$ cat config.mk
export PLATFORM = ihp-sg13g2
export DESIGN_NAME = icache_controller
export DESIGN_NICKNAME = d
export VERILOG_FILES = /design/src/rtl/icache_controller.sv
export SDC_FILE = /design/constraint.sdc
export NUM_CORES = 1
export LEC_CHECK = 0
export ABC_AREA = 1
export BUFFER_PORTS_ARGS = -buffer_cell sg13g2_buf_2
export CORE_AREA = 20 20 83 86
export DETAILED_ROUTE_END_ITERATION = 16
export DIE_AREA = 0 0 103 106
export GPL_TIMING_DRIVEN = 0
export HOLD_SLACK_MARGIN = 0.03
export PLACE_DENSITY_LB_ADDON = 0.12
export SETUP_SLACK_MARGIN = 0.15
export SLEW_MARGIN = 10
export SYNTH_ARGS = -nofsm -noshare
export SYNTH_HDL_FRONTEND = slang
export SYNTH_SLANG_ARGS = --single-unit
$ cat constraint.sdc
create_clock -name clk_i -period 0.8 [get_ports clk_i]
set_input_delay 0 -clock clk_i [delete_from_list [all_inputs] [get_ports clk_i]]
set_output_delay 0 -clock clk_i [all_outputs]
set_load 0.1 [all_outputs]
$ cat src/rtl/icache_controller.sv
// Sequencing FSM for the icache: hit/miss lookup, line refill, flush and IF kill.
// Optional perf counters enabled by defining ICACHE_PERF_CNT_EN.
module icache_controller #(
  parameter int unsigned CNT_WIDTH = 32
) (
  input  logic                 clk_i,
  input  logic                 rst_ni,
  input  logic                 if2icache_req_i,
  input  logic                 if2icache_kill_i,
  output logic                 icache2if_ack_o,
  input  logic                 flush_req_i,
  output logic                 flush_ack_o,
  input  logic                 cache_hit_i,
  output logic                 cache_rw_o,
  output logic                 icache_flush_o,
  output logic                 icache2mem_req_o,
  input  logic                 mem2icache_ack_i
`ifdef ICACHE_PERF_CNT_EN
  ,
  output logic [CNT_WIDTH-1:0] hit_cnt_o,
  output logic [CNT_WIDTH-1:0] miss_cnt_o
`endif
);

  typedef enum logic [2:0] {
    IDLE,
    LOOKUP,
    ALLOCATE,
    WRITE,
    FLUSH
  } state_t;

  state_t state;
  logic   kill_pend;

  if (CNT_WIDTH == 0) begin : g_width_check
    $error("icache_controller: CNT_WIDTH must be at least 1");
  end

  always_ff @(posedge clk_i) begin
    if (!rst_ni) begin
      state            <= IDLE;
      kill_pend        <= 1'b0;
      icache2if_ack_o  <= 1'b0;
      flush_ack_o      <= 1'b0;
      cache_rw_o       <= 1'b0;
      icache_flush_o   <= 1'b0;
      icache2mem_req_o <= 1'b0;
    end else begin
      icache2if_ack_o <= 1'b0;
      flush_ack_o     <= 1'b0;
      cache_rw_o      <= 1'b0;
      icache_flush_o  <= 1'b0;
      case (state)
        IDLE: begin
          // A level flush_req is still high while its ack shows; the ack cycle
          // likewise blocks re-accepting the request that was just served.
          if (flush_req_i && !flush_ack_o) begin
            state          <= FLUSH;
            icache_flush_o <= 1'b1;
          end else if (if2icache_req_i && !if2icache_kill_i && !icache2if_ack_o) begin
            state <= LOOKUP;
          end
        end
        LOOKUP: begin
          if (if2icache_kill_i) begin
            state <= IDLE;
          end else if (cache_hit_i) begin
            state           <= IDLE;
            icache2if_ack_o <= 1'b1;
          end else begin
            state            <= ALLOCATE;
            icache2mem_req_o <= 1'b1;
          end
        end
        ALLOCATE: begin
          // The bus transfer cannot be aborted, so a kill is only remembered.
          if (mem2icache_ack_i) begin
            icache2mem_req_o <= 1'b0;
            kill_pend        <= 1'b0;
            if (kill_pend || if2icache_kill_i) begin
              state <= IDLE;
            end else begin
              state      <= WRITE;
              cache_rw_o <= 1'b1;
            end
          end else if (if2icache_kill_i) begin
            kill_pend <= 1'b1;
          end
        end
        WRITE: begin
          state <= if2icache_kill_i ? IDLE : LOOKUP;
        end
        FLUSH: begin
          state       <= IDLE;
          flush_ack_o <= 1'b1;
        end
        default: begin
          state <= IDLE;
        end
      endcase
    end
  end

`ifdef ICACHE_PERF_CNT_EN
  // The LOOKUP that follows a refill is part of the miss, not a separate hit.
  logic refill;

  always_ff @(posedge clk_i) begin
    if (!rst_ni || state == FLUSH) begin
      hit_cnt_o  <= '0;
      miss_cnt_o <= '0;
      refill     <= 1'b0;
    end else begin
      refill <= (state == WRITE);
      if (state == LOOKUP && !if2icache_kill_i) begin
        if (cache_hit_i && !refill && hit_cnt_o != '1) begin
          hit_cnt_o <= hit_cnt_o + 1'b1;
        end
        if (!cache_hit_i && miss_cnt_o != '1) begin
          miss_cnt_o <= miss_cnt_o + 1'b1;
        end
      end
    end
  end
`endif

endmodule

==> results of run 1 <==
[metrics by stage]
| step | power (mW) | area (µm²) | instances |
|---|---|---|---|
| 2_1_floorplan | 0.827 | 904 | 58 |
| 3_3_place_gp | 0.872 | 1000 | 69 |
| 3_5_place_dp | 0.869 | 1000 | 69 |
| 4_1_cts | 1.08 | 1120 | 79 |
| 5_1_grt | 1.13 | 1150 | 81 |
| 6_report | 1.08 | 1150 | 81 |
[worst min-delay path by stage]
stage | cells after the start | startpoint | slack, ns | to
floorplan | 1 | if2icache_kill_i | 0.06 | cache_rw_o
global placement | 2 | cache_hit_i | 0.17 | icache2if_ack_o
detailed placement | 2 | cache_hit_i | 0.17 | icache2if_ack_o
CTS | 3 | flush_req_i | 0.001 | icache_flush_o
global route | 3 | flush_req_i | 0.0008 | icache_flush_o
finish | 3 | flush_req_i | 0.007 | icache_flush_o
[per-layer routing]
layer | part of all wire (%) | track usage (%) | vias up
Metal1 | - | - | 219
Metal2 | 59 | 5.79 | 155
Metal3 | 40 | 3.13 | 2
Metal4 | 0.67 | 0 | 0
Metal5 | 0 | 0 | -
[registers in the layout, indices dropped and copies added, names as in the netlist]
register,count
kill_pend,1
cache_rw_o,1
icache_flush_o,1
icache2mem_req_o,1
flush_ack_o,1
state,3
icache2if_ack_o,1
[cell families after synthesis]
logic type             count (synthesis)  share of synthesized area (%)
flip-flops                             9                           52.5
AO/OA/AOI/OAI                          4                           4.32
buffers and inverters                  6                           5.18
AND/OR/NAND/NOR                       30                           37.1
other                                  1                          0.864
[worst register-to-register path: cells and delay by family (launching register included)]
kind | cells | stage delay [ns]
DFF | 1 | 0.22
buffers and inverters | 1 | 0.04
and+or+nand+nor | 5 | 0.33
[cells in the final DEF, fill, tap and decap left out]
master,instances
sg13g2_buf_2,14
sg13g2_tiehi,9
sg13g2_nand2_2,8
sg13g2_dfrbpq_2,6
sg13g2_inv_1,4
sg13g2_nor2_1,4
sg13g2_nor2_2,4
sg13g2_a21oi_1,4
sg13g2_dlygate4sd3_1,4
sg13g2_buf_1,4
sg13g2_nor3_1,3
sg13g2_nand2_1,3
sg13g2_dfrbpq_1,3
sg13g2_inv_4,2
sg13g2_nor2b_2,2
sg13g2_inv_2,1
sg13g2_nor3_2,1
sg13g2_nand3b_1,1
sg13g2_nand2b_2,1
sg13g2_nor4_2,1
sg13g2_and3_1,1
sg13g2_nor4_1,1
[repair_timing]
action / CTS / global route
setup buffers: 2 / 2
gates resized for setup: 4 / 3
hold endpoints to repair: 6 / 2
endpoints found under the setup margin: 5 / 7
pin swaps: 4 / 7
[cell type report]
class                   count  area (µm²)  share of cell area (%)
flip-flops and latches      9         452                    39.3
tie cells                   9        65.3                    5.69
repair buffers             19         194                    16.9
multi-input cells          34         359                    31.3
inverters                   6        45.4                    3.95
clock inverters             1        5.44                   0.474
clock buffers               3        27.2                    2.37
[power by group]
| group | internal [mW] | total, mW | switching (mW) |
|---|---|---|---|
| clock | 0.0783 | 0.180 | 0.102 |
| combinational | 0.0875 | 0.219 | 0.131 |
| sequential | 0.659 | 0.681 | 0.0213 |
==> insert_results.sql, run 1 <==
INSERT INTO impl_metrics (metric_group, metric, value, unit) VALUES
('sta', 'hold_viol', '0', ''),
('drt', 'route.detailed.wl_per_inst', '18.3', 'µm'),
('yosys', 'synth.largest_area_cell', 'sg13g2_dfrbpq_1', ''),
('yosys', 'yosys.cell_types.count', '17', ''),
('pwr', 'leakage_power_total', '166', 'nW'),
('drt', 'routedLengthmetal2', '878', 'µm'),
('drt', 'drt_iter0_drcs', '10', ''),
('grt', 'sum_of_overflow_across_all_layers_after_global_routing', '0', ''),
('critical_path', 'critical_path_startpoint_category', 'flip-flop', ''),
('critical_path', 'worst_ep_arrival_time', '0.76', 'ns'),
('yosys', 'dominantRegCellSynth', 'sg13g2_dfrbpq_1', ''),
('grt', 'grt_pass1_wl', '2400', 'µm'),
('sta', 'hold_ws', '0.00670', 'ns'),
('yosys', 'yosys.area.top_type_share', '52.5', '%'),
('cts', 'cts_htree_levels', '1', ''),
('floorplan', 'die_h', '106', 'µm'),
('outcome', 'run_status', 'finished clean', ''),
('floorplan', 'std_cell_rows', '16', ''),
('cts', 'cts_hold_repair.buffers', '4', ''),
('critical_path', 'path_length_in_cells_of_the_critical_path', '6', ''),
('sta', 'final.setup.worst_slack', '0.0858', 'ns'),
('critical_path', 'critical_path_peak_fanout', '4', ''),
('place', 'detailedPlacementHpwl', '1120', 'µm'),
('drt', 'post_detailed_route_drc_marker_count', '0', ''),
('yosys', 'yosys_register_bits', '9', ''),
('drt', 'metal4WireLength', '10', 'µm'),
('grt', 'initial_antenna_violation_count', '0', ''),
('critical_path', 'worstReg2RegStart', 'state[0]', ''),
('job', 'drv_cap', '0', ''),
('floorplan', 'fp.dieW', '103', 'µm'),
('cts', 'cts_tree', 'done', ''),
('yosys', 'post-synth-top-count-cell', 'sg13g2_dfrbpq_1', ''),
('drt', 'final_antenna_net_count', '0', ''),
('finish', 'finalNetCount', '89', ''),
('worst_hold_path', 'hold_path.class', 'primary input to flip-flop', ''),
('critical_path', 'ff2ff_setup_slack', '0.09', 'ns'),
('place', 'globalplace.congestion', '0.471', ''),
('finish', 'layout.core_utilization', '30.4', '%'),
('finish', 'drive_above_1_share', '49.4', '%'),
('yosys', 'syn_area', '840', 'µm²'),
('critical_path', 'worst_r2r_path_depth', '6', ''),
('drt', 'wl', '1480', 'µm'),
('critical_path', 'criticalPathCategory', 'flip-flop to flip-flop', ''),
('sta', 'post_route_minimum_period', '0.714', 'ns'),
('finish', 'number_of_inserted_filler_cells_in_the_final_layout', '269', ''),
('yosys', 'synth-seq-area-share', '52.5', '%'),
('cts', 'clk-insertion-delay-late', '0.16', 'ns'),
('finish', 'antenna_cells_inserted', '0', ''),
('cts', 'cts_buffers', '3', ''),
('sta', 'unrepaired_setup_endpoints_after_global_routing', 'yes', ''),
('cts', 'clock_root_buffer', 'sg13g2_buf_2', ''),
('place', 'post-place-ws', '0.0678', 'ns'),
('sta', 'timing_max_transition_violations_final', '0', ''),
('drt', 'detailroute.via_count', '376', ''),
('drt', 'vias_per_cell', '4.64', ''),
('sta', 'finClkSkew', '0.00600', 'ns'),
('cts', 'clkSinkCount', '9', ''),
('cts', 'cts_max_path_buffers', '2', ''),
('floorplan', 'floorplan.io_pins', '12', ''),
('floorplan', 'initial_core_utilization', '22.3', '%'),
('sta', 'transition_time_at_the_pin_with_the_least_slew_margin', '0.216', 'ns'),
('sta', 'timing.setup.tns', '0', 'ns'),
('pwr', 'p_per_area', '940', 'nW/µm²'),
('sta', 'final-setup-viol-count', '0', ''),
('critical_path', 'worst_ep_required_time', '0.84', 'ns'),
('floorplan', 'tap_cells', '0', ''),
('yosys', 'netlist_top_cells_area', 'sg13g2_dfrbpq_1 52%, sg13g2_nand2_2 7.8%, sg13g2_a21oi_1 4.3%, sg13g2_nand2_1 4.3%, sg13g2_nor2_1 4.3%', ''),
('critical_path', 'delay_contributed_by_the_slowest_stage_of_the_critical_path', '0.22', 'ns'),
('sta', 'slew_headroom', '91.4', '%'),
('sta', 'top_achievable_clock_speed', '1.40', 'GHz'),
('grt', 'grt_start_max_net_pins', '8', '');
No activity file was read; power rests on OpenSTA's default activity.
==> inputs of run 2 (changes only) <==
CELL_PAD_IN_SITES_DETAIL_PLACEMENT = 1   (was unset)
CELL_PAD_IN_SITES_GLOBAL_PLACEMENT = 2   (was unset)
==> run 2 against run 1 <==
Effect of this change:
- cell count rose by 3.7%
- count of clock-buffer cells in the layout is the same
- sequential power is essentially flat
- clock skew down 0.0040 ns
- register-to-register slack about the same
- largest power group unchanged
==> insert_results.sql, run 2 (synthesis gave the netlist of run 1 again) <==
INSERT INTO impl_metrics (metric_group, metric, value, unit) VALUES
('floorplan', 'floorplan.die_area', '10900', 'µm²'),
('outcome', 'run_status', 'finished clean', ''),
('finish', 'drive_above_1_share', '50.0', '%'),
('critical_path', 'cp.buffers_inverters', '1', ''),
('grt', 'initial_antenna_violation_count', '0', ''),
('cts', 'clock_root_buffer', 'sg13g2_buf_2', ''),
('sta', 'timing_max_transition_violations_final', '0', ''),
('critical_path', 'critPathMostFrequentCell', 'sg13g2_nand2_2', ''),
('critical_path', 'worst_r2r_path_depth', '5', ''),
('critical_path', 'ff2ff_setup_slack', '0.08', 'ns'),
('critical_path', 'timing.critical_path.to_type', 'flip-flop', ''),
('worst_hold_path', 'hold-path-cell-count', '3', ''),
('critical_path', 'worst_path_dominant_cell_family', 'simple AND/OR/NAND/NOR gates', ''),
('floorplan', 'die_h', '106', 'µm'),
('floorplan', 'core_ar', '3770', 'µm²'),
('critical_path', 'criticalPathCategory', 'flip-flop to flip-flop', ''),
('worst_hold_path', 'worst_hold_path_startpoint', 'flush_req_i', ''),
('drt', 'vias_per_cell', '4.56', ''),
('grt', 'groute.usage.overall', '2.32', '%'),
('grt', 'grt_pass1_wl', '2650', 'µm'),
('sta', 'unrepaired_setup_endpoints_after_global_routing', 'yes', ''),
('worst_hold_path', 'end_point_of_the_most_critical_hold_path', 'state[2]', ''),
('finish', 'antenna_cells_inserted', '0', ''),
('finish', 'most-common-layout-cells', '14 x sg13g2_buf_2, 9 x sg13g2_nand2_2, 9 x sg13g2_tiehi', ''),
('grt', 'sum_of_overflow_across_all_layers_after_global_routing', '0', ''),
('floorplan', 'initial_core_utilization', '22.3', '%'),
('floorplan', 'tap_cells', '0', ''),
('pwr', 'p_per_area', '915', 'nW/µm²'),
('critical_path', 'worst_ep_required_time', '0.82', 'ns'),
('drt', 'route.detailed.wl_per_inst', '18.8', 'µm'),
('sta', 'slew_headroom', '91.4', '%'),
('finish', 'finish.cell_count_without_fillers', '84', ''),
('sta', 'timing.setup.tns', '0', 'ns'),
('cts', 'cts_htree_levels', '1', ''),
('floorplan', 'fp.dieW', '103', 'µm'),
('grt', 'grt_start_max_net_pins', '8', ''),
('critical_path', 'critical_path_startpoint_category', 'flip-flop', ''),
('finish', 'finalNetCount', '92', ''),
('cts', 'clkSinkCount', '9', ''),
('sta', 'post_route_minimum_period', '0.725', 'ns'),
('place', 'globalplace.congestion', '0.486', ''),
('drt', 'first_pass_iters', '2', ''),
('drt', 'detailroute.via_count', '383', ''),
('place', 'port_buffers', '11', ''),
('sta', 'final.setup.worst_slack', '0.0753', 'ns'),
('sta', 'pins_over_their_fanout_limit', '0', ''),
('drt', 'post_detailed_route_drc_marker_count', '0', ''),
('cts', 'cts_hold_repair.buffers', '4', ''),
('place', 'detailedPlacementHpwl', '1240', 'µm'),
('drt', 'final_antenna_net_count', '0', ''),
('place', 'post-place-ws', '0.0583', 'ns'),
('finish', 'layout.core_utilization', '31.4', '%'),
('grt', 'via_count_of_the_first_global_routing_pass', '434', ''),
('job', 'drv_cap', '0', ''),
('pwr', 'leakage_power_total', '161', 'nW'),
('sta', 'transition_time_at_the_pin_with_the_least_slew_margin', '0.215', 'ns'),
('critical_path', 'r2r-end', 'cache_rw_o', ''),
('critical_path', 'worst_ep_arrival_time', '0.74', 'ns'),
('cts', 'cts_tree', 'done', ''),
('critical_path', 'delay_contributed_by_the_slowest_stage_of_the_critical_path', '0.21', 'ns'),
('cts', 'clk-insertion-delay-late', '0.16', 'ns'),
('pwr', 'vdd_drop_max', '6.46', 'mV'),
('critical_path', 'worst_path_cell_chain', 'inv_4, nand2_2, nor2_2, nand2_2, nor4_2', ''),
('worst_hold_path', 'hold_path.class', 'primary input to flip-flop', ''),
('place', 'post-place-cells', '69', ''),
('floorplan', 'floorplan.io_pins', '12', ''),
('finish', 'commonest_non_fill_non_tap_cell_in_the_layout', 'sg13g2_buf_2', ''),
('drt', 'wl', '1580', 'µm'),
('finish', 'syn2layout_area_growth', '41.0', '%'),
('drt', 'drt_iter0_drcs', '15', ''),
('cts', 'cts_buffers', '3', ''),
('sta', 'top_achievable_clock_speed', '1.38', 'GHz'),
('cts', 'cts_max_path_buffers', '2', ''),
('critical_path', 'critical_path_peak_fanout', '4', ''),
('critical_path', 'cp_slowest_cell', 'sg13g2_dfrbpq_2', ''),
('sta', 'hold_viol', '0', ''),
('sta', 'timing.final.crit_share', '90.6', '%'),
('finish', 'largest_reg_flops', '3', ''),
('sta', 'finClkSkew', '0.00201', 'ns'),
('finish', 'register_containing_the_most_flip_flops_in_the_final_layout', 'state', ''),
('floorplan', 'std_cell_rows', '16', ''),
('cts', 'clkSlewWorstSetupHoldPaths', '0.05', 'ns'),
('sta', 'final-setup-viol-count', '0', ''),
('critical_path', 'worstReg2RegStart', 'state[2]', '');
run 2: cell count changes in the layout (fill, tap and decap cells not counted):
cell,previous run,this run
sg13g2_nand2_1,3,2
sg13g2_nor3_2,1,2
sg13g2_a21oi_2,0,1
sg13g2_inv_2,1,0
sg13g2_nor3_1,3,2
sg13g2_inv_1,4,5
sg13g2_buf_1,4,7
sg13g2_nand2_2,8,9
sg13g2_a21oi_1,4,3
run 2: per-stage QoR:
step	area [µm²]	total power [mW]	hold slack [ns]
5_1_grt	1180	1.14	0.00613
2_1_floorplan	904	0.827	0.0584
3_3_place_gp	1000	0.874	0.173
4_1_cts	1160	1.09	-0.00112
6_report	1180	1.08	0.0104
3_5_place_dp	1000	0.873	0.175
run 2: power by group:
group,total (mW),internal [mW],switching [mW]
sequential,0.679,0.660,0.0190
combinational,0.232,0.0907,0.142
clock,0.173,0.0782,0.0951
run 2: per-layer routing:
| layer | GRT usage, % | wire (µm) | vias up |
|---|---|---|---|
| Metal1 | - | - | 224 |
| Metal2 | 6.07 | 848 | 157 |
| Metal3 | 3.59 | 721 | 2 |
| Metal4 | 0 | 5 | 0 |
| Metal5 | 0 | 0 | - |
run 2: worst max-delay path by stage:
stage,end,slack [ns],start,depth (start not counted)
2_1_floorplan,state[1],0.004,flush_ack_o,7
3_3_place_gp,state[1],0.05,state[0],6
3_5_place_dp,cache_rw_o,0.06,state[1],4
4_1_cts,cache_rw_o,0.05,state[2],5
5_1_grt,cache_rw_o,0.008,state[2],5
6_report,cache_rw_o,0.08,state[2],5
run 2: tightest hold or removal path: cells and delay by family:
kind | cells | cell delay (ns)
AND/OR/NAND/NOR | 2 | 0.08
buffers and inverters | 1 | 0.06
run 2: repair_timing:
action | 4_1_cts | 5_1_grt
endpoints found under the hold margin | 6 | 2
pin swaps | 6 | 2
endpoints found under the setup margin | 5 | 6
setup buffers | 6 | 1
gates resized for setup | 6 | 3
run 2: area by class of cell:
cell class                      instances  area, µm²
Clock buffer                            3       27.2
Clock inverter                          1       5.44
Fill cell                             280       2590
Inverter                                6       43.5
Multi-Input combinational cell         34        376
Sequential cell                         9        452
Tie cell                                9       65.3
Timing Repair Buffer                   22        216
==> inputs of run 3 (changes only) <==
CTS_BUF_LIST = sg13g2_buf_8   (was unset)
==> run 3 against run 2 <==
Effect of this change:
- core utilization decreased by 0.96 points
- sequential share of layout area increased by 1.2 points
- worst hold slack improved by 0.033 ns
- maximum frequency increased by 2.6%
- largest power group unchanged
- highest routed layer is now Metal3
==> insert_results.sql, run 3 (synthesis gave the netlist of run 1 again) <==
INSERT INTO impl_metrics (metric_group, metric, value, unit) VALUES
('sta', 'top_achievable_clock_speed', '1.42', 'GHz'),
('drt', 'final_antenna_net_count', '0', ''),
('grt', 'grt_pass1_wl', '2580', 'µm'),
('finish', 'largest_reg_flops', '3', ''),
('place', 'port_buffers', '11', ''),
('floorplan', 'die_h', '106', 'µm'),
('grt', 'grt_start_max_net_pins', '8', ''),
('cts', 'clkSlewWorstSetupHoldPaths', '0.02', 'ns'),
('sta', 'hold_viol', '0', ''),
('critical_path', 'r2r-end', 'state[1]', ''),
('worst_hold_path', 'hold_path.class', 'primary input to flip-flop', ''),
('place', 'globalplace.congestion', '0.486', ''),
('critical_path', 'ff2ff_setup_slack', '0.09', 'ns'),
('drt', 'detailroute.via_count', '351', ''),
('finish', 'register_containing_the_most_flip_flops_in_the_final_layout', 'state', ''),
('floorplan', 'tap_cells', '0', ''),
('sta', 'pins_over_their_fanout_limit', '0', ''),
('finish', 'syn2layout_area_growth', '36.7', '%'),
('critical_path', 'worst_ep_arrival_time', '0.71', 'ns'),
('sta', 'timing.final.crit_share', '88.3', '%'),
('cts', 'clkSinkCount', '9', ''),
('drt', 'post_detailed_route_drc_marker_count', '0', ''),
('cts', 'cts_buffers', '3', ''),
('sta', 'final-setup-viol-count', '0', ''),
('pwr', 'p_per_area', '1130', 'nW/µm²'),
('critical_path', 'timing.critical_path.to_type', 'flip-flop', ''),
('critical_path', 'worst_ep_required_time', '0.81', 'ns'),
('grt', 'groute.usage.overall', '2.24', '%'),
('grt', 'initial_antenna_violation_count', '0', ''),
('drt', 'vias_per_cell', '4.44', ''),
('worst_hold_path', 'hold-path-cell-count', '2', ''),
('finish', 'antenna_cells_inserted', '0', ''),
('floorplan', 'floorplan.die_area', '10900', 'µm²'),
('drt', 'wl', '1500', 'µm'),
('sta', 'unrepaired_setup_endpoints_after_global_routing', 'yes', ''),
('floorplan', 'initial_core_utilization', '22.3', '%'),
('cts', 'cts_tree', 'done', ''),
('pwr', 'leakage_power_total', '162', 'nW'),
('worst_hold_path', 'worst_hold_path_startpoint', 'cache_hit_i', ''),
('critical_path', 'critical_path_peak_fanout', '4', ''),
('floorplan', 'floorplan.io_pins', '12', ''),
('sta', 'final.setup.worst_slack', '0.0933', 'ns'),
('finish', 'most-common-layout-cells', '11 x sg13g2_buf_2, 9 x sg13g2_tiehi, 8 x sg13g2_nand2_2', ''),
('place', 'detailedPlacementHpwl', '1240', 'µm'),
('finish', 'commonest_non_fill_non_tap_cell_in_the_layout', 'sg13g2_buf_2', ''),
('cts', 'cts_max_path_buffers', '2', ''),
('finish', 'drive_above_1_share', '50.6', '%'),
('grt', 'sum_of_overflow_across_all_layers_after_global_routing', '0', ''),
('cts', 'clk-insertion-delay-late', '0.12', 'ns'),
('floorplan', 'std_cell_rows', '16', ''),
('sta', 'slew_headroom', '91.4', '%'),
('drt', 'route.detailed.wl_per_inst', '19.0', 'µm'),
('outcome', 'run_status', 'finished clean', ''),
('drt', 'first_pass_iters', '2', ''),
('cts', 'clock_root_buffer', 'sg13g2_buf_8', ''),
('pwr', 'vdd_drop_max', '4.50', 'mV'),
('floorplan', 'fp.dieW', '103', 'µm'),
('job', 'drv_cap', '0', ''),
('drt', 'drt_iter0_drcs', '39', ''),
('sta', 'transition_time_at_the_pin_with_the_least_slew_margin', '0.215', 'ns'),
('place', 'post-place-ws', '0.0583', 'ns'),
('sta', 'timing_max_transition_violations_final', '0', ''),
('critical_path', 'worst_r2r_path_depth', '6', ''),
('finish', 'finalNetCount', '87', ''),
('sta', 'finClkSkew', '0.000248', 'ns'),
('critical_path', 'criticalPathCategory', 'flip-flop to flip-flop', ''),
('worst_hold_path', 'end_point_of_the_most_critical_hold_path', 'icache2if_ack_o', ''),
('grt', 'via_count_of_the_first_global_routing_pass', '430', ''),
('floorplan', 'core_ar', '3770', 'µm²'),
('sta', 'post_route_minimum_period', '0.707', 'ns'),
('critical_path', 'worstReg2RegStart', 'state[1]', ''),
('cts', 'cts_htree_levels', '1', ''),
('sta', 'timing.setup.tns', '0', 'ns'),
('critical_path', 'critical_path_startpoint_category', 'flip-flop', '');
==> run 3: cell types whose count changed in the layout (fill, tap and decap cells not counted), sizes merged <==
cell / delta
buf: -1
dlygate4sd3: -4
==> run 3: layout make-up <==
| class | instances | area [µm²] |
|---|---|---|
| inverters | 6 | 43.5 |
| multi-input cells | 34 | 368 |
| fillers | 285 | 2630 |
| clock inverters | 1 | 5.44 |
| clock buffers | 3 | 70.8 |
| tie cells | 9 | 65.3 |
| flip-flops and latches | 9 | 452 |
| repair buffers | 17 | 143 |
==> run 3: report_power, final <==
group | switching (mW) | total, mW | internal, mW
combinational | 0.137 | 0.217 | 0.0801
clock | 0.118 | 0.398 | 0.279
sequential | 0.0183 | 0.683 | 0.665
total | 0.274 | 1.30 | 1.02
==> run 3: per-stage QoR <==
step / hold WS (ns) / cells / cell area [µm²] / utilization (%) / total power [mW]
after floorplan: 0.0584 / 58 / 904 / - / 0.827
after global placement: 0.173 / 69 / 1000 / 26.6 / 0.874
after detailed placement: 0.175 / 69 / 1000 / 26.6 / 0.873
after CTS: 0.0441 / 79 / 1150 / 30.4 / 1.31
after global routing: 0.0508 / 79 / 1150 / 30.4 / 1.36
final: 0.0433 / 79 / 1150 / 30.4 / 1.30
==> run 3: worst max-delay path by stage <==
stage | cells after the start | slack (ns) | end | start
4_1_cts | 5 | 0.07 | cache_rw_o | state[2]
2_1_floorplan | 7 | 0.004 | state[1] | flush_ack_o
3_5_place_dp | 4 | 0.06 | cache_rw_o | state[1]
5_1_grt | 7 | 0.03 | state[1] | state[1]
3_3_place_gp | 6 | 0.05 | state[1] | state[0]
6_report | 6 | 0.09 | state[1] | state[1]
==> run 3: repair_timing <==
action | CTS | global route
setup buffers | 6 | 0
gates resized for setup | 7 | 0
pin swaps | 4 | 2
gates cloned | 0 | 0
hold buffers | 0 | 0
endpoints found under the setup margin | 5 | 8
==> run 3: worst max-delay path, stage by stage (launching register included) <==
cell and delay (ns):
sg13g2_dfrbpq_2 0.19, sg13g2_buf_1 0.08, sg13g2_nor3_2 0.12, sg13g2_nand2_2 0.08, sg13g2_nand2_2 0.05, sg13g2_nor2_2 0.04
sg13g2_nor2b_2 0.04
==> run 3: layer usage <==
metal | vias up | wire length, µm | global-route usage [%]
Metal5 | - | 0 | 0
Metal1 | 215 | - | -
Metal2 | 136 | 790 | 5.61
Metal3 | 0 | 710 | 3.65
Metal4 | 0 | 0 | 0
